$ cat config.mk
export PLATFORM = ihp-sg13g2
export DESIGN_NAME = game_flow_controller
export DESIGN_NICKNAME = d
export VERILOG_FILES = /design/src/rtl/game_flow_controller.sv
export SDC_FILE = /design/constraint.sdc
export NUM_CORES = 1
export LEC_CHECK = 0
export BUFFER_PORTS_ARGS = -buffer_cell sg13g2_buf_4
export CAP_MARGIN = 25
export CORE_MARGIN = 25
export CORE_UTILIZATION = 55
export CTS_CLUSTER_DIAMETER = 40
export DETAILED_ROUTE_END_ITERATION = 16
export GPL_TIMING_DRIVEN = 0
export PLACE_DENSITY_LB_ADDON = 0.08
export SYNTH_ARGS = -nofsm -noshare
export SYNTH_HDL_FRONTEND = slang
export SYNTH_SLANG_ARGS = --single-unit
$ cat constraint.sdc
create_clock -name clk -period 1.4 [get_ports clk]
set_input_delay 0.14 -clock clk [delete_from_list [all_inputs] [get_ports clk]]
set_output_delay 0.14 -clock clk [all_outputs]
set_load 0.03 [all_outputs]
$ cat src/rtl/game_flow_controller.sv
// game_flow_controller
// Top-level breakout sequencer: attract -> serve pause -> play -> level-clear
// pause / game over -> restart. Tracks lives and level, paces the pauses in
// video frames and drives the game-over overlay's trigger and reset pulses.
// Every output is a register; pulses last exactly the first cycle of the
// state that produces them.

module game_flow_controller #(
    parameter int LIVES_INIT         = 3,
    parameter int NUM_LEVELS         = 4,
    parameter int SERVE_DELAY_FRAMES = 60,
    parameter int CLEAR_DELAY_FRAMES = 120
) (
    input  logic       clk,
    input  logic       reset_n,
    input  logic       frame_tick,
    input  logic       start_btn,
    input  logic       ball_lost,
    input  logic       bricks_cleared,
    input  logic       game_over_complete,
    output logic       trigger_game_over,
    output logic       overlay_reset,
    output logic       serve_ball,
    output logic       level_load,
    output logic       game_active,
    output logic [1:0] level,
    output logic [2:0] lives,
    output logic [1:0] overlay_sel
);

    localparam int MAX_DELAY = (SERVE_DELAY_FRAMES > CLEAR_DELAY_FRAMES) ?
                               SERVE_DELAY_FRAMES : CLEAR_DELAY_FRAMES;
    localparam int CNT_W     = (MAX_DELAY > 1) ? $clog2(MAX_DELAY) : 1;

    localparam logic [CNT_W-1:0] SERVE_LAST  = CNT_W'(SERVE_DELAY_FRAMES - 1);
    localparam logic [CNT_W-1:0] CLEAR_LAST  = CNT_W'(CLEAR_DELAY_FRAMES - 1);
    localparam logic [2:0]       LIVES_START = 3'(LIVES_INIT);
    localparam logic [1:0]       LEVEL_LAST  = 2'(NUM_LEVELS - 1);

    localparam logic [1:0] OVL_NONE      = 2'd0;
    localparam logic [1:0] OVL_TITLE     = 2'd1;
    localparam logic [1:0] OVL_CLEAR     = 2'd2;
    localparam logic [1:0] OVL_GAME_OVER = 2'd3;

    typedef enum logic [2:0] {
        ST_ATTRACT     = 3'd0,
        ST_SERVE_WAIT  = 3'd1,
        ST_PLAY        = 3'd2,
        ST_LEVEL_CLEAR = 3'd3,
        ST_GAME_OVER   = 3'd4,
        ST_RESTART     = 3'd5
    } state_t;

    state_t           r_state;
    logic [CNT_W-1:0] r_frame_cnt;
    // High during the first cycle of a state entered by a transition. Reset
    // leaves it low so start_btn is honoured straight out of reset, while the
    // ATTRACT entry from RESTART makes a held button wait one extra cycle.
    logic             r_first;
    logic             r_trigger_game_over;
    logic             r_overlay_reset;
    logic             r_serve_ball;
    logic             r_level_load;
    logic             r_game_active;
    logic [1:0]       r_level;
    logic [2:0]       r_lives;
    logic [1:0]       r_overlay_sel;

    // Level index wraps at NUM_LEVELS, not at the 2-bit field width.
    logic [1:0] w_level_next;
    assign w_level_next = (r_level == LEVEL_LAST) ? 2'd0 : r_level + 2'd1;

    // Sequencer: state, frame pacing, lives/level bookkeeping and all outputs
    always_ff @(posedge clk or negedge reset_n) begin
        if (!reset_n) begin
            r_state             <= ST_ATTRACT;
            r_frame_cnt         <= '0;
            r_first             <= 1'b0;
            r_trigger_game_over <= 1'b0;
            r_overlay_reset     <= 1'b0;
            r_serve_ball        <= 1'b0;
            r_level_load        <= 1'b0;
            r_game_active       <= 1'b0;
            r_level             <= 2'd0;
            r_lives             <= LIVES_START;
            r_overlay_sel       <= OVL_TITLE;
        end else begin
            // NOTE: non-blocking defaults drop every pulse after one cycle; a
            // transition below overrides them because the last assignment wins.
            r_trigger_game_over <= 1'b0;
            r_overlay_reset     <= 1'b0;
            r_serve_ball        <= 1'b0;
            r_level_load        <= 1'b0;
            r_first             <= 1'b0;

            case (r_state)
                ST_ATTRACT: begin
                    if (start_btn && !r_first) begin
                        r_state       <= ST_SERVE_WAIT;
                        r_frame_cnt   <= '0;
                        r_first       <= 1'b1;
                        r_level_load  <= 1'b1;
                        r_overlay_sel <= OVL_NONE;
                    end
                end

                ST_SERVE_WAIT: begin
                    if (frame_tick) begin
                        if (r_frame_cnt == SERVE_LAST) begin
                            r_state       <= ST_PLAY;
                            r_frame_cnt   <= '0;
                            r_first       <= 1'b1;
                            r_serve_ball  <= 1'b1;
                            r_game_active <= 1'b1;
                        end else begin
                            r_frame_cnt <= r_frame_cnt + CNT_W'(1);
                        end
                    end
                end

                ST_PLAY: begin
                    // A clear in the same cycle as a lost ball takes priority
                    // and leaves lives untouched.
                    if (bricks_cleared) begin
                        r_state       <= ST_LEVEL_CLEAR;
                        r_frame_cnt   <= '0;
                        r_first       <= 1'b1;
                        r_game_active <= 1'b0;
                        r_overlay_sel <= OVL_CLEAR;
                    end else if (ball_lost) begin
                        r_frame_cnt   <= '0;
                        r_first       <= 1'b1;
                        r_game_active <= 1'b0;
                        if (r_lives > 3'd1) begin
                            r_lives <= r_lives - 3'd1;
                            r_state <= ST_SERVE_WAIT;
                        end else begin
                            r_lives             <= 3'd0;
                            r_state             <= ST_GAME_OVER;
                            r_trigger_game_over <= 1'b1;
                            r_overlay_sel       <= OVL_GAME_OVER;
                        end
                    end
                end

                ST_LEVEL_CLEAR: begin
                    if (frame_tick) begin
                        if (r_frame_cnt == CLEAR_LAST) begin
                            r_state       <= ST_SERVE_WAIT;
                            r_frame_cnt   <= '0;
                            r_first       <= 1'b1;
                            r_level       <= w_level_next;
                            r_level_load  <= 1'b1;
                            r_overlay_sel <= OVL_NONE;
                        end else begin
                            r_frame_cnt <= r_frame_cnt + CNT_W'(1);
                        end
                    end
                end

                ST_GAME_OVER: begin
                    // A completion flag left high from a previous game is not
                    // trusted on the entry cycle.
                    if (game_over_complete && !r_first) begin
                        r_state         <= ST_RESTART;
                        r_frame_cnt     <= '0;
                        r_first         <= 1'b1;
                        r_overlay_reset <= 1'b1;
                        r_lives         <= LIVES_START;
                        r_level         <= 2'd0;
                        r_overlay_sel   <= OVL_TITLE;
                    end
                end

                ST_RESTART: begin
                    r_state       <= ST_ATTRACT;
                    r_frame_cnt   <= '0;
                    r_first       <= 1'b1;
                    r_overlay_sel <= OVL_TITLE;
                end

                default: begin
                    r_state       <= ST_ATTRACT;
                    r_frame_cnt   <= '0;
                    r_first       <= 1'b0;
                    r_game_active <= 1'b0;
                    r_lives       <= LIVES_START;
                    r_level       <= 2'd0;
                    r_overlay_sel <= OVL_TITLE;
                end
            endcase
        end
    end

    assign trigger_game_over = r_trigger_game_over;
    assign overlay_reset     = r_overlay_reset;
    assign serve_ball        = r_serve_ball;
    assign level_load        = r_level_load;
    assign game_active       = r_game_active;
    assign level             = r_level;
    assign lives             = r_lives;
    assign overlay_sel       = r_overlay_sel;

endmodule

$ cat ihp-sg13g2_excerpts/config.mk
# From ihp-sg13g2/config.mk (excerpt)
# The design's config.mk overrides what is set with ?=.
export DONT_USE_CELLS += \
sg13g2_lgcp_1 \
sg13g2_sighold \
sg13g2_slgcp_1 \
sg13g2_dfrbp_2
export CORE_MARGIN ?= 17.5
export PLACE_DENSITY ?= 0.65
export MIN_ROUTING_LAYER    ?= Metal2
export MAX_ROUTING_LAYER    ?= Metal5
$ cat ihp-sg13g2_excerpts/tech.lef
# From ihp-sg13g2/lef/sg13g2_tech.lef (excerpt)
LAYER Metal1
  TYPE ROUTING ;
  DIRECTION HORIZONTAL ;
  PITCH 0.42 ;
  WIDTH 0.16 ;
END Metal1
LAYER Metal2
  TYPE ROUTING ;
  DIRECTION VERTICAL ;
  PITCH 0.48 ;
  WIDTH 0.20 ;
END Metal2
LAYER Metal3
  TYPE ROUTING ;
  DIRECTION HORIZONTAL ;
  PITCH 0.42 ;
  WIDTH 0.20 ;
END Metal3
LAYER Metal4
  TYPE ROUTING ;
  DIRECTION VERTICAL ;
  PITCH 0.48 ;
  WIDTH 0.20 ;
END Metal4
LAYER Metal5
  TYPE ROUTING ;
  DIRECTION HORIZONTAL ;
  PITCH 0.42 ;
  WIDTH 0.20 ;
END Metal5
# From ihp-sg13g2/lef/sg13g2_stdcell.lef (excerpt)
SITE CoreSite
  CLASS CORE ;
  SIZE 0.48 BY 3.78 ;
END CoreSite
$ cat ihp-sg13g2_excerpts/setRC.tcl
# From ihp-sg13g2/setRC.tcl (excerpt)
# Resistance in kohm and capacitance in pF, per um of wire. Final timing uses extracted values instead.
set_layer_rc -layer Metal2 -resistance 2.53519E-03 -capacitance 1.69121E-04
set_layer_rc -layer Metal3 -resistance 1.54329E-03 -capacitance 1.82832E-04
set_layer_rc -layer Metal4 -resistance 6.31424E-04 -capacitance 1.66454E-04
set_layer_rc -layer Metal5 -resistance 6.84051E-04 -capacitance 8.57431E-05
set_wire_rc -signal -resistance 2.07259E-03 -capacitance 1.73072E-04
set_wire_rc -clock -resistance 2.48603E-03 -capacitance 1.44812E-04
$ cat ihp-sg13g2_excerpts/cells.lib
/* Excerpt of the cell library that the flow read, with its values unchanged. Cells: for some kinds
   of gate, the type with the most instances after synthesis of the first run. Some cells of the
   worst setup path after layout of the first run are included. Some of that path's arcs have their
   delay table, with only the index points near the path's slews and loads. Of an arc's conditions,
   only those that set its delay on the path are kept. The other tables are samples, cut to their
   first index points. Other cells, attributes and tables are omitted. */
/* ihp-sg13g2/lib/sg13g2_stdcell_typ_1p20V_25C.lib */
library (sg13g2_stdcell_typ_1p20V_25C) {
  delay_model : table_lookup;
  capacitive_load_unit (1,pf);
  leakage_power_unit : "1pW";
  time_unit : "1ns";
  voltage_unit : "1V";
  input_threshold_pct_fall : 50;
  input_threshold_pct_rise : 50;
  nom_temperature : 25;
  nom_voltage : 1.2;
  output_threshold_pct_fall : 50;
  output_threshold_pct_rise : 50;
  slew_lower_threshold_pct_fall : 20;
  slew_lower_threshold_pct_rise : 20;
  slew_upper_threshold_pct_fall : 80;
  slew_upper_threshold_pct_rise : 80;
  operating_conditions (sg13g2_stdcell_typ_1p20V_25C) {
    process : 1;
    temperature : 25;
    voltage : 1.2;
  }
  lu_table_template (TIMING_DELAY_7x7ds1) {
    variable_1 : input_net_transition;
    variable_2 : total_output_net_capacitance;
  }
  power_lut_template (passive_POWER_7x1ds1) {
    variable_1 : input_transition_time;
  }
  cell (sg13g2_buf_4) {
    area : 14.5152;
    pin (X) {
      direction : "output";
      function : "A";
      timing () {
        related_pin : "A";
        timing_sense : positive_unate;
        timing_type : combinational;
        cell_rise (TIMING_DELAY_7x7ds1) {
          index_1 ("0.0186, 0.0966");
          index_2 ("0.001, 0.0936, 0.156");
          values ( \
            "0.0708627, 0.146472, 0.190494", \
            "0.112562, 0.189354, 0.233147" \
          );
        }
      }
    }
    pin (A) {
      direction : "input";
      capacitance : 0.00370215;
    }
  }
  cell (sg13g2_dfrbpq_1) {
    area : 48.9888;
    cell_leakage_power : 510.516;
    pin (Q) {
      direction : "output";
      function : "IQ";
    }
    pin (CLK) {
      direction : "input";
      capacitance : 0.00276968;
      internal_power () {
        rise_power (passive_POWER_7x1ds1) {
          index_1 ("0.0186, 0.0966");
          values ( \
            "0.0110468, 0.0106605" \
          );
        }
      }
    }
    pin (D) {
      direction : "input";
      capacitance : 0.00141962;
    }
    pin (RESET_B) {
      direction : "input";
      capacitance : 0.00508666;
    }
    ff (IQ,IQN) {
      clear : "RESET_B'";
      clocked_on : "CLK";
      next_state : "D";
    }
  }
  cell (sg13g2_dfrbpq_2) {
    area : 50.8032;
    pin (Q) {
      direction : "output";
      function : "IQ";
      timing () {
        related_pin : "CLK";
        timing_sense : non_unate;
        timing_type : rising_edge;
        cell_rise (TIMING_DELAY_7x7ds1) {
          index_1 ("0.0186, 0.0966, 0.174");
          index_2 ("0.001, 0.0468");
          values ( \
            "0.167479, 0.239245", \
            "0.205028, 0.276785", \
            "0.230715, 0.302456" \
          );
        }
      }
    }
    pin (CLK) {
      direction : "input";
      capacitance : 0.00277906;
    }
    pin (D) {
      direction : "input";
      capacitance : 0.00142328;
    }
    pin (RESET_B) {
      direction : "input";
      capacitance : 0.00513072;
    }
    ff (IQ,IQN) {
      clear : "RESET_B'";
      clocked_on : "CLK";
      next_state : "D";
    }
  }
  cell (sg13g2_inv_1) {
    area : 5.4432;
    cell_leakage_power : 63.0032;
    pin (Y) {
      direction : "output";
      function : "!(A)";
    }
    pin (A) {
      direction : "input";
      capacitance : 0.00286745;
    }
  }
  cell (sg13g2_mux2_2) {
    area : 19.9584;
    pin (X) {
      direction : "output";
      function : "(!S*A0)+(S*A1)";
      timing () {
        related_pin : "S";
        timing_sense : negative_unate;
        timing_type : combinational;
        when : "(A0 * !A1)";
        cell_fall (TIMING_DELAY_7x7ds1) {
          index_1 ("0.0186, 0.0966");
          index_2 ("0.001, 0.0468, 0.078");
          values ( \
            "0.15996, 0.238554, 0.27659", \
            "0.193317, 0.272163, 0.310003" \
          );
        }
      }
    }
    pin (A0) {
      direction : "input";
      capacitance : 0.00277208;
    }
    pin (A1) {
      direction : "input";
      capacitance : 0.00287527;
    }
    pin (S) {
      direction : "input";
      capacitance : 0.00504218;
    }
  }
  cell (sg13g2_nand2_1) {
    area : 7.2576;
    pin (Y) {
      direction : "output";
      function : "!(A*B)";
      timing () {
        related_pin : "A";
        timing_sense : negative_unate;
        timing_type : combinational;
        cell_fall (TIMING_DELAY_7x7ds1) {
          index_1 ("0.0966, 0.174");
          index_2 ("0.001, 0.0234, 0.039");
          values ( \
            "0.0529312, 0.165599, 0.230177", \
            "0.0657727, 0.201198, 0.27019" \
          );
        }
      }
    }
    pin (A) {
      direction : "input";
      capacitance : 0.00288593;
    }
    pin (B) {
      direction : "input";
      capacitance : 0.00297812;
    }
  }
  cell (sg13g2_nand2b_1) {
    area : 9.072;
    cell_leakage_power : 128.618;
    pin (Y) {
      direction : "output";
      function : "!(!A_N*B)";
    }
    pin (A_N) {
      direction : "input";
      capacitance : 0.00224218;
    }
    pin (B) {
      direction : "input";
      capacitance : 0.00302537;
    }
  }
  cell (sg13g2_nor2_1) {
    area : 7.2576;
    cell_leakage_power : 82.9235;
    pin (Y) {
      direction : "output";
      function : "!(A+B)";
    }
    pin (A) {
      direction : "input";
      capacitance : 0.00304068;
    }
    pin (B) {
      direction : "input";
      capacitance : 0.00291906;
    }
  }
  cell (sg13g2_nor2b_1) {
    area : 9.072;
    pin (Y) {
      direction : "output";
      function : "!(A+!B_N)";
      timing () {
        related_pin : "B_N";
        timing_sense : positive_unate;
        timing_type : combinational;
        cell_rise (TIMING_DELAY_7x7ds1) {
          index_1 ("0.0186, 0.0966");
          index_2 ("0.001, 0.0234");
          values ( \
            "0.0718906, 0.203199", \
            "0.105429, 0.236985" \
          );
        }
      }
    }
    pin (A) {
      direction : "input";
      capacitance : 0.00292348;
    }
    pin (B_N) {
      direction : "input";
      capacitance : 0.00226593;
    }
  }
  cell (sg13g2_o21ai_1) {
    area : 9.072;
    cell_leakage_power : 126.64;
    pin (Y) {
      direction : "output";
      function : "!((A1+A2)*B1)";
    }
    pin (A1) {
      direction : "input";
      capacitance : 0.00337155;
    }
    pin (A2) {
      direction : "input";
      capacitance : 0.0033406;
    }
    pin (B1) {
      direction : "input";
      capacitance : 0.00320963;
    }
  }
  cell (sg13g2_or2_1) {
    area : 9.072;
    pin (X) {
      direction : "output";
      function : "(A+B)";
      timing () {
        related_pin : "A";
        timing_sense : positive_unate;
        timing_type : combinational;
        cell_rise (TIMING_DELAY_7x7ds1) {
          index_1 ("0.0186, 0.0966");
          index_2 ("0.001, 0.0234");
          values ( \
            "0.0563667, 0.122341", \
            "0.0935304, 0.160028" \
          );
        }
      }
    }
    pin (A) {
      direction : "input";
      capacitance : 0.00246875;
    }
    pin (B) {
      direction : "input";
      capacitance : 0.00229712;
    }
  }
}
Cells and area after synthesis of the first run, for the excerpt's cell types:

Cells by type
* dfrbpq_1: count 23, area of all instances 1126.7 um^2
* o21ai_1: count 22, area of all instances 199.6 um^2
* nor2_1: count 16, area of all instances 116.1 um^2
* nand2b_1: count 10, area of all instances 90.7 um^2
* nand2_1: count 10, area of all instances 72.6 um^2
* inv_1: count 8, area of all instances 43.5 um^2
* nor2b_1: count 5, area of all instances 45.4 um^2
* buf_4: count 3, area of all instances 43.5 um^2
* mux2_2: count 1, area of all instances 20.0 um^2
* or2_1: count 1, area of all instances 9.1 um^2
* types not in the excerpt (20): count 54, area of all instances 607.7 um^2
* total: count 153, area of all instances 2374.9 um^2

Cell delays on the worst setup path of the routed design of the first run:

Loads are pin plus wire capacitance. Wire resistance can move a delay away from a plain table lookup.

* path kind: flip-flop to flip-flop
* launch clock arrival: 0.1980 ns

Arcs
* dfrbpq_2: arc CLK to Q, transitions rise to rise, input wire delay 0.0000 ns, input slew 0.0683 ns, fanout 2, load 0.0099 pF, cell delay 0.2053 ns
* buf_4: arc A to X, transitions rise to rise, input wire delay 0.0001 ns, input slew 0.0346 ns, fanout 3, load 0.0146 pF, cell delay 0.0905 ns
* buf_2: arc A to X, transitions rise to rise, input wire delay 0.0001 ns, input slew 0.0319 ns, fanout 8, load 0.0338 pF, cell delay 0.1126 ns
* nor2b_1: arc B_N to Y, transitions rise to rise, input wire delay 0.0004 ns, input slew 0.0780 ns, fanout 2, load 0.0090 pF, cell delay 0.1446 ns
* nand2_1: arc A to Y, transitions rise to fall, input wire delay 0.0000 ns, input slew 0.1017 ns, fanout 2, load 0.0102 pF, cell delay 0.1004 ns
* nand3_1: arc B to Y, transitions fall to rise, input wire delay 0.0002 ns, input slew 0.0796 ns, fanout 2, load 0.0080 pF, cell delay 0.0746 ns
* or2_1: arc A to X, transitions rise to rise, input wire delay 0.0001 ns, input slew 0.0654 ns, fanout 3, load 0.0105 pF, cell delay 0.1066 ns
* buf_4: arc A to X, transitions rise to rise, input wire delay 0.0000 ns, input slew 0.0520 ns, fanout 3, load 0.0154 pF, cell delay 0.1005 ns
* buf_4: arc A to X, transitions rise to rise, input wire delay 0.0002 ns, input slew 0.0333 ns, fanout 8, load 0.0425 pF, cell delay 0.1124 ns
* mux2_2: arc S to X, transitions rise to fall, input wire delay 0.0007 ns, input slew 0.0574 ns, fanout 1, load 0.0039 pF, cell delay 0.1815 ns

* arrival time: 1.4288 ns
* required time: 1.4931 ns
* setup slack: 0.0643 ns

==> reports/results.ini, run 1 <==
[clocking]
tritoncts = done
clock-root-buffer = buf_2
cts.sinks = 23
cts_hold_buf = 0
clockBufferDepth = 2
cts_buffers = 5
clk_latency_ns = 0.20
clk_pin_slew_ns = 0.07
htree_levels = 2

[timing]
drv_fanout = 0
clock.fmax_mhz = 749
final_hold_viol_count = 0
finClkSkew_ns = 0.0118
slew_headroom_pct = 90.1
finalSetupTns_ns = 0
maxSlewViolCount = 0
finalSetupViolCount = 0
whs_ns = 0.0910
period_share_pct = 95.4
tightest_slew_ns = 0.249
min_period_ns = 1.34

[cells_and_area]
n_antenna_cell = 0
finalNonFillerCells = 188
syn_to_final_growth_pct = 18.3
nNetsFinal = 196
drive_gt1_share_pct = 22.3
post-route-util_pct = 71.7

[floorplanning]
start_util_pct = 60.6
ioPinCount = 19
coreArea_sq_um = 3920
die_y_um = 116
dieArea_sq_um = 13400
std_cell_rows = 16
nWellTaps = 0
die_w_um = 116

[place]
gp_congestion = 0.466
dpl.hpwl_mm = 3.39
port_buffers = 18
place_inst = 179

[grt]
grt_pass1_vias = 1165
grt_usage_pct = 4.48
grt_pass1_wl_mm = 6.93
grt_start_max_net_pins = 9
overflow = 0
antenna_found_initial = 0

[detailed_routing]
vias = 1211
drt_iter0_drc = 144
remaining_drc_errors = 0
drt_first_pass_iters = 4
wl_mm = 4.36
vias_per_cell = 6.44
avgRoutedWirePerCell_um = 23.2
detail-route-antenna-nets = 0

[worst_hold_path]
hold_class = primary input to register

[outcome]
status = completed

[job]
drv_cap = 0

[logic_synthesis]
synthMuxAreaShare_pct = 4.66
syn_nets = 160
avgSynthCellArea_sq_um = 15.5
synth_xor_area_share_pct = 0
synth_common_cells = dfrbpq_1, o21ai_1, nor2_1, nand2_1, nand2b_1
synth_comb_area_leader = simple AND/OR/NAND/NOR gates
syn_area_sq_um = 2380
syn_inst = 153
ys_warn_count = 1
synth_area_leader_cell = dfrbpq_1
yosysMostFrequentCell = dfrbpq_1
ys_seq_elements = 23
synth.distinct_cells = 30
ys_seq_area_share_pct = 47.4
yosys.area_share.simple_pct = 29.9
synthFlopType = dfrbpq_1
synthTopCellsByArea = dfrbpq_1, o21ai_1, nor2_1, mux2_1, nand2b_1
synth.top_cell.area_share_pct = 47.4
synth-compound-area-share_pct = 14.1

[critical_path]
path_class = register to register
crit_path_end_kind = register
cp.required_ns = 1.49
arrival_ns = 1.43
critPathMaxFanout = 8
worstSetupStartpointType = register

[pwr]
sw_frac_of_total_pct = 32.5
peakVddDrop_v = 0.0119
leakage_nw = 84.7
pwr-share-comb_pct = 45.5
clockPowerShare_pct = 8.0
powerDensity_nw_per_um2 = 928
p_switching_w = 0.000848
internal-power_w = 0.00176
seqPwrFrac_pct = 46.4

[timing repair]
| item | CTS | global route |
|---|---|---|
| gates resized for setup | 4 | 5 |
| endpoints found under the setup margin | 6 | 8 |
| setup buffers | 1 | 2 |
| pin swaps | 1 | 2 |
[critical path: stages (launching register included)]
cell      delay (ns)
dfrbpq_2        0.21
buf_4           0.09
buf_2           0.11
nor2b_1         0.14
nand2_1         0.10
nand3_1         0.07
or2_1           0.11
buf_4           0.10
buf_4           0.11
mux2_2          0.18
[layer usage]
| metal | wire, um | GRT usage (%) | vias up |
|---|---|---|---|
| Metal2 | 2300 | 11.4 | 553 |
| Metal1 | - | - | 616 |
| Metal4 | 191 | 0.169 | 0 |
| Metal5 | 0 | 0 | - |
| Metal3 | 1860 | 6.83 | 42 |
[kinds of logic (layout without fill, tap and decap cells)]
family          count (synthesis)  in the layout
compound gates                 35             35
buf+inv                        12             47
flops                          23             23
mux                             6              6
simple gates                   77             77
[cells in the final DEF, fill, tap and decap left out, drive strengths merged]
| cell | Yosys | final |
|---|---|---|
| buf | 4 | 38 |
| dfrbpq | 23 | 23 |
| o21ai | 22 | 22 |
| nor2 | 18 | 18 |
| nand2b | 11 | 11 |
| nand2 | 10 | 10 |
| inv | 8 | 9 |
| and2 | 7 | 7 |
| a21oi | 7 | 7 |
| nor3 | 7 | 7 |
| nor2b | 6 | 6 |
| mux2 | 6 | 6 |
| nand4 | 4 | 4 |
| nand3 | 4 | 4 |
| nand3b | 3 | 3 |
| a21o | 3 | 3 |
| a22oi | 3 | 3 |
| and3 | 2 | 2 |
| or2 | 2 | 2 |
| and4 | 1 | 1 |
| or3 | 1 | 1 |
| nor4 | 1 | 1 |
[final cells by class]
cell class              count  area (sq um)
flip-flops and latches     23          1130
clock inverters             1          5.44
repair buffers             29           365
fillers                   196          1110
clock buffers               5          45.4
inverters                   8          43.5
multi-input cells         118          1170
plain buffers               4          50.8
[power by group through the flow]
stage	Combinational, W	Clock (W)	Sequential (W)
final	0.00119	0.000209	0.00121
after global routing	0.00130	0.000237	0.00122
after CTS	0.00112	0.000214	0.00121
after detailed placement	0.00109	0	0.00123
after global placement	0.00104	0	0.00122
after floorplan	0.000740	0	0.00126
[sequential cells by signal, indices dropped and copies added, names as in the netlist]
signal and cells:
game_active 1, level 2, level_load 1, lives 3, overlay_reset 1, overlay_sel 2, r_first 1, r_frame_cnt 7
r_state 3, serve_ball 1, trigger_game_over 1
[per-stage QoR]
step | worst slack, ns | cell area, sq um | total power [W]
after detailed placement | -0.118 | 2690 | 0.00232
after CTS | -0.000638 | 2770 | 0.00254
after floorplan | 0.295 | 2380 | 0.00200
final | 0.0643 | 2810 | 0.00261
after global placement | 0.168 | 2640 | 0.00226
after global routing | -0.0142 | 2810 | 0.00276
[path summary, 6_finish.rpt]
| check | start | endpoint | slack, ns | depth (start not counted) |
|---|---|---|---|---|
| max | r_state[1] | r_frame_cnt[0] | 0.06 | 9 |
| min in group asynchronous | reset_n | r_frame_cnt[4] | 0.22 | 2 |
| max in group asynchronous | reset_n | level[1] | 0.87 | 3 |
| min | bricks_cleared | trigger_game_over | 0.09 | 2 |
| max reg2reg | r_state[1] | r_frame_cnt[0] | 0.06 | 9 |
| min reg2reg | lives[2] | lives[2] | 0.32 | 1 |
(Power assumes the default switching activity.)
==> run 2: changes to the inputs <==
--- a/config.mk
+++ b/config.mk
@@ -13,6 +13,7 @@
 export DETAILED_ROUTE_END_ITERATION = 16
 export GPL_TIMING_DRIVEN = 0
 export PLACE_DENSITY_LB_ADDON = 0.08
+export REMOVE_ABC_BUFFERS = 1
 export SYNTH_ARGS = -nofsm -noshare
 export SYNTH_HDL_FRONTEND = slang
 export SYNTH_SLANG_ARGS = --single-unit
==> constraint.sdc (replaced) <==
create_clock -name clk -period 1.4 [get_ports clk]
set_input_delay 0.07 -clock clk [delete_from_list [all_inputs] [get_ports clk]]
set_output_delay 0.07 -clock clk [all_outputs]
set_load 0.03 [all_outputs]
==> reports/results.ini, run 2 (synthesis gave the netlist of run 1 again) <==
[critical_path]
cp_cell_sequence = buf_2, nor2b_1, nand2_1, nand3_1, or2_1, buf_1, nand2b_2, mux2_1
critPathMaxFanout = 8
arrival_ns = 1.42
worstSetupStartpointType = register
path_class = register to register
worst_path_largest_cell_delay_ns = 0.23
critPathTopFamily = simple AND/OR/NAND/NOR gates
crit_path_top_delay_cell = dfrbpq_1
cp.required_ns = 1.49
crit_path_end_kind = register
path_buf_inv = 2

[pwr]
powerDensity_nw_per_um2 = 918
pwr-share-comb_pct = 42.9
p_switching_w = 0.000823
seqPwrFrac_pct = 48.5
clockPowerShare_pct = 8.6
sw_frac_of_total_pct = 32.8
peakVddDrop_v = 0.00630
internal-power_w = 0.00169
leakage_nw = 88.4

[floorplanning]
ioPinCount = 19
dieArea_sq_um = 13400
die_w_um = 116
die_y_um = 116
nWellTaps = 0
coreArea_sq_um = 3920
start_util_pct = 60.6
std_cell_rows = 16

[cells_and_area]
n_antenna_cell = 0
multi_input_area_sq_um = 1160
nNetsFinal = 191
syn_to_final_growth_pct = 15.1
regMostFlops = r_frame_cnt
n_fill_cell = 197
register_area_sq_um = 1130
largest_register_ffs = 7
drive_gt1_share_pct = 20.8
most-common-layout-cells = o21ai_1, dfrbpq_1, buf_4

[clocking]
cts_buffers = 5
htree_levels = 2
clock-root-buffer = buf_2
clk_latency_ns = 0.21
tritoncts = done
clk_pin_slew_ns = 0.07
clockBufferDepth = 2
cts.sinks = 23

[timing]
finClkSkew_ns = 0.0148
finalSetupViolCount = 0
fin_ws_ns = 0.0696
clock.fmax_mhz = 752
period_share_pct = 95.0
slew_headroom_pct = 89.8
whs_ns = 0.0147
final_hold_viol_count = 0
drv_fanout = 0
min_period_ns = 1.33
tightest_slew_ns = 0.256
maxSlewViolCount = 0
finalSetupTns_ns = 0

[detailed_routing]
routed.top_layer = Metal4
wl_mm = 4.43
vias_per_cell = 6.50
route.metal4.wl_um = 186
avgRoutedWirePerCell_um = 24.2
drt_first_pass_iters = 4
detail-route-antenna-nets = 0
vias = 1189
remaining_drc_errors = 0
metal2_length_mm = 2.20
metal3_length_mm = 2.05
drt_iter0_drc = 134

[job]
drv_cap = 0

[grt]
grt_start_max_net_pins = 9
grt_usage_pct = 4.48
antenna_found_initial = 0
overflow = 0
grt_pass1_wl_mm = 6.87
grt_pass1_vias = 1172

[worst_hold_path]
hold_class = primary input to register

[place]
dpl.hpwl_mm = 3.43
gp_congestion = 0.485
dpl_worst_slack_ns = -0.0840
port_buffers = 18

[outcome]
status = completed

==> run 2: cell types whose count changed in the layout (fill, tap and decap cells not counted) <==
cell	change
buf_1	-3
nor2_2	-1
nor4_1	+1
buf_4	-4
buf_2	+2
nor4_2	-1
nor2_1	+1
==> run 2: routing by layer <==
metal	GRT usage (%)	vias up
Metal1	-	604
Metal2	10.8	548
Metal4	0	0
Metal5	0	-
Metal3	7.46	37
==> run 2: cell type report <==
type                    instances  share of cell area [%]
inverters                       8                    1.59
clock buffers                   5                    1.66
flip-flops and latches         23                    41.3
repair buffers                 28                    12.9
multi-input cells             118                    42.3
clock inverters                 1                   0.199
==> run 2: worst paths after layout <==
check                               startpoint                 to  slack [ns]  cells past startpoint
worst max-delay path                r_state[1]         r_state[0]        0.07                      8
worst min-delay path            bricks_cleared  trigger_game_over        0.01                      2
worst max register to register      r_state[1]         r_state[0]        0.07                      8
worst min register to register        level[0]           level[1]        0.32                      2
max in group asynchronous              reset_n     r_frame_cnt[5]        0.96                      3
min in group asynchronous              reset_n  trigger_game_over        0.14                      2
==> run 2: power groups by stage <==
| stage | registers [W] | clock network (W) | logic (W) |
|---|---|---|---|
| final | 0.00122 | 0.000215 | 0.00108 |
| after global routing | 0.00123 | 0.000243 | 0.00117 |
| after CTS | 0.00122 | 0.000218 | 0.00104 |
| after detailed placement | 0.00123 | 0 | 0.00103 |
| after global placement | 0.00126 | 0 | 0.000940 |
| after floorplan | 0.00128 | 0 | 0.000657 |
==> run 2: repair_timing <==
item,in CTS,in global routing
resized for setup,2,6
setup buffers,0,1
hold buffers,0,0
pin swaps,0,1
setup endpoints to repair,8,10
==> run 2: stage by stage <==
stage	instance area [sq um]	total power (W)	std cells	utilization, %
global placement	2590	0.00220	167	66.0
floorplan	2320	0.00194	149	-
CTS	2710	0.00247	182	69.1
finish	2730	0.00251	183	69.8
global route	2730	0.00265	183	69.8
detailed placement	2660	0.00226	177	67.8
==> run 3: changes to the inputs <==
--- a/config.mk
+++ b/config.mk
@@ -5,6 +5,7 @@
 export SDC_FILE = /design/constraint.sdc
 export NUM_CORES = 1
 export LEC_CHECK = 0
+export ABC_AREA = 1
 export BUFFER_PORTS_ARGS = -buffer_cell sg13g2_buf_4
 export CAP_MARGIN = 25
 export CORE_MARGIN = 25
@@ -12,6 +13,7 @@
 export CTS_CLUSTER_DIAMETER = 40
 export DETAILED_ROUTE_END_ITERATION = 16
 export GPL_TIMING_DRIVEN = 0
+export HOLD_SLACK_MARGIN = 0.15
 export PLACE_DENSITY_LB_ADDON = 0.08
 export REMOVE_ABC_BUFFERS = 1
 export SYNTH_ARGS = -nofsm -noshare
==> reports/results.ini, run 3 <==
[place]
gp_congestion = 0.509
port_buffers = 18
dpl.hpwl_mm = 3.60
placed_area_sq_um = 2750
place_inst = 209

[grt]
overflow = 0
grt_usage_pct = 4.72
grt_pass1_vias = 1255
antenna_found_initial = 0
grt_start_max_net_pins = 9
grt_pass1_wl_mm = 7.29

[logic_synthesis]
avgSynthCellArea_sq_um = 13.3
ys_seq_elements = 23
yosysMostFrequentCell = nand2_1
synthFlopType = dfrbpq_1
syn_area_sq_um = 2470
synth_area_leader_cell = dfrbpq_1
ys_warn_count = 1
synth_common_cells = nand2_1, dfrbpq_1, inv_1, nand3_1, nor2_1
ys_seq_area_share_pct = 45.6
synth.distinct_cells = 21
synthTopCellsByArea = dfrbpq_1, nand2_1, nand3_1, inv_1, nor2_1
synth.top_cell.area_share_pct = 45.6
syn_inst = 186

[clocking]
clock-root-buffer = buf_2
tritoncts = done
clockBufferDepth = 2
cts_setup_buffers = 0
cts.sinks = 23
clk_latency_ns = 0.20
htree_levels = 2
cts_buffers = 5
clk_pin_slew_ns = 0.07

[floorplanning]
nWellTaps = 0
dieArea_sq_um = 13700
die_y_um = 117
ioPinCount = 19
die_w_um = 117
start_util_pct = 58.1
coreArea_sq_um = 4260
std_cell_rows = 17

[timing]
min_period_ns = 1.30
period_share_pct = 92.7
final_hold_viol_count = 0
whs_ns = 0.190
finClkSkew_ns = 0.0110
clock.fmax_mhz = 770
finalSetupTns_ns = 0
maxSlewViolCount = 0
drv_fanout = 0
tightest_slew_ns = 0.270
rsz0062_at_grt = false
finalSetupViolCount = 0
slew_headroom_pct = 89.2

[pwr]
powerDensity_nw_per_um2 = 824
leakage_nw = 101
peakVddDrop_v = 0.00823

[cells_and_area]
regMostFlops = r_frame_cnt
n_antenna_cell = 0
most-common-layout-cells = nand2_1, dfrbpq_1, inv_1
drive_gt1_share_pct = 19.1
largest_register_ffs = 7
layout_commonest_cell = nand2_1
n_fill_cell = 227
nNetsFinal = 228
syn_to_final_growth_pct = 16.8
finalNonFillerCells = 220
final_area_sq_um = 2890

[detailed_routing]
drt_iter0_drc = 69
drt_first_pass_iters = 4
vias_per_cell = 5.67
vias = 1248
remaining_drc_errors = 0
detail-route-antenna-nets = 0
wl_mm = 4.45
avgRoutedWirePerCell_um = 20.2

[critical_path]
arrival_ns = 1.38
worstSetupStartpointType = register
cp.required_ns = 1.48
crit_path_end_kind = register
path_class = register to register
critPathMaxFanout = 7

[worst_hold_path]
hold_class = primary input to asynchronous set/reset pin

[outcome]
status = completed

[job]
drv_cap = 0

==> run 3: path summary, 6_finish.rpt <==
kind	startpoint	to	slack (ns)	cells past startpoint
worst max-delay path	r_state[0]	trigger_game_over	0.10	6
worst min-delay path	reset_n	r_state[2]	0.19	2
worst max register to register	r_state[0]	trigger_game_over	0.10	6
worst min register to register	overlay_sel[0]	overlay_sel[0]	0.30	2
max in group asynchronous	reset_n	game_active	0.89	3
min in group clk	bricks_cleared	r_state[1]	0.23	5
==> run 3: layout make-up <==
class | count | area [sq um] | share of cell area, %
Clock buffer | 5 | 45.4 | 1.57
Clock inverter | 1 | 5.44 | 0.188
Inverter | 24 | 143 | 4.96
Timing Repair Buffer | 29 | 386 | 13.4
Sequential cell | 23 | 1130 | 39.0
Multi-Input combinational cell | 138 | 1180 | 40.9
==> run 3: metrics by stage <==
stage | setup WS [ns] | util (%) | power [W]
floorplan | 0.393 | - | 0.00187
global placement | 0.210 | 63.7 | 0.00212
detailed placement | 0.211 | 64.7 | 0.00217
CTS | 0.0697 | 67.8 | 0.00239
global route | 0.0189 | 67.9 | 0.00255
finish | 0.102 | 67.9 | 0.00238
==> run 3: critical path: stages, from the launching register on <==
cell,delay [ns]
dfrbpq_1,0.27
nor2_2,0.12
nand2_2,0.13
inv_2,0.09
nand3_1,0.12
nor2b_1,0.08
dlygate4sd3_1,0.38
==> run 3: routing by layer <==
layer,wire length (um),vias to the layer above,GRT usage [%]
Metal1,-,672,-
Metal2,2380,540,12.2
Metal3,1910,36,7.25
Metal4,158,0,0
Metal5,0,-,0
==> run 3: kinds of logic (layout without fill, tap and decap cells) <==
| logic type | count (synthesis) | after routing | share of synthesized area, % |
|---|---|---|---|
| xor gates and xnor gates | 4 | 4 | 2.35 |
| DFF | 23 | 23 | 45.6 |
| AOI/OAI and AO/OA | 19 | 19 | 6.97 |
| buffers and inverters | 25 | 59 | 6.68 |
| and+or+nand+nor | 115 | 115 | 38.4 |
==> run 3: what timing repair did <==
| item | 4_1_cts | 5_1_grt |
|---|---|---|
| setup endpoints to repair | 0 | 1 |
| resized for setup | 0 | 1 |
| hold buffers | 5 | 0 |
| hold endpoints to repair | 4 | 0 |
==> run 3: power breakdown <==
group / total, W / switching [W] / internal [W]
Clock: 0.000208 / 0.000135 / 0.0000737
Sequential: 0.00122 / 0.0000996 / 0.00112
Combinational: 0.000953 / 0.000601 / 0.000352
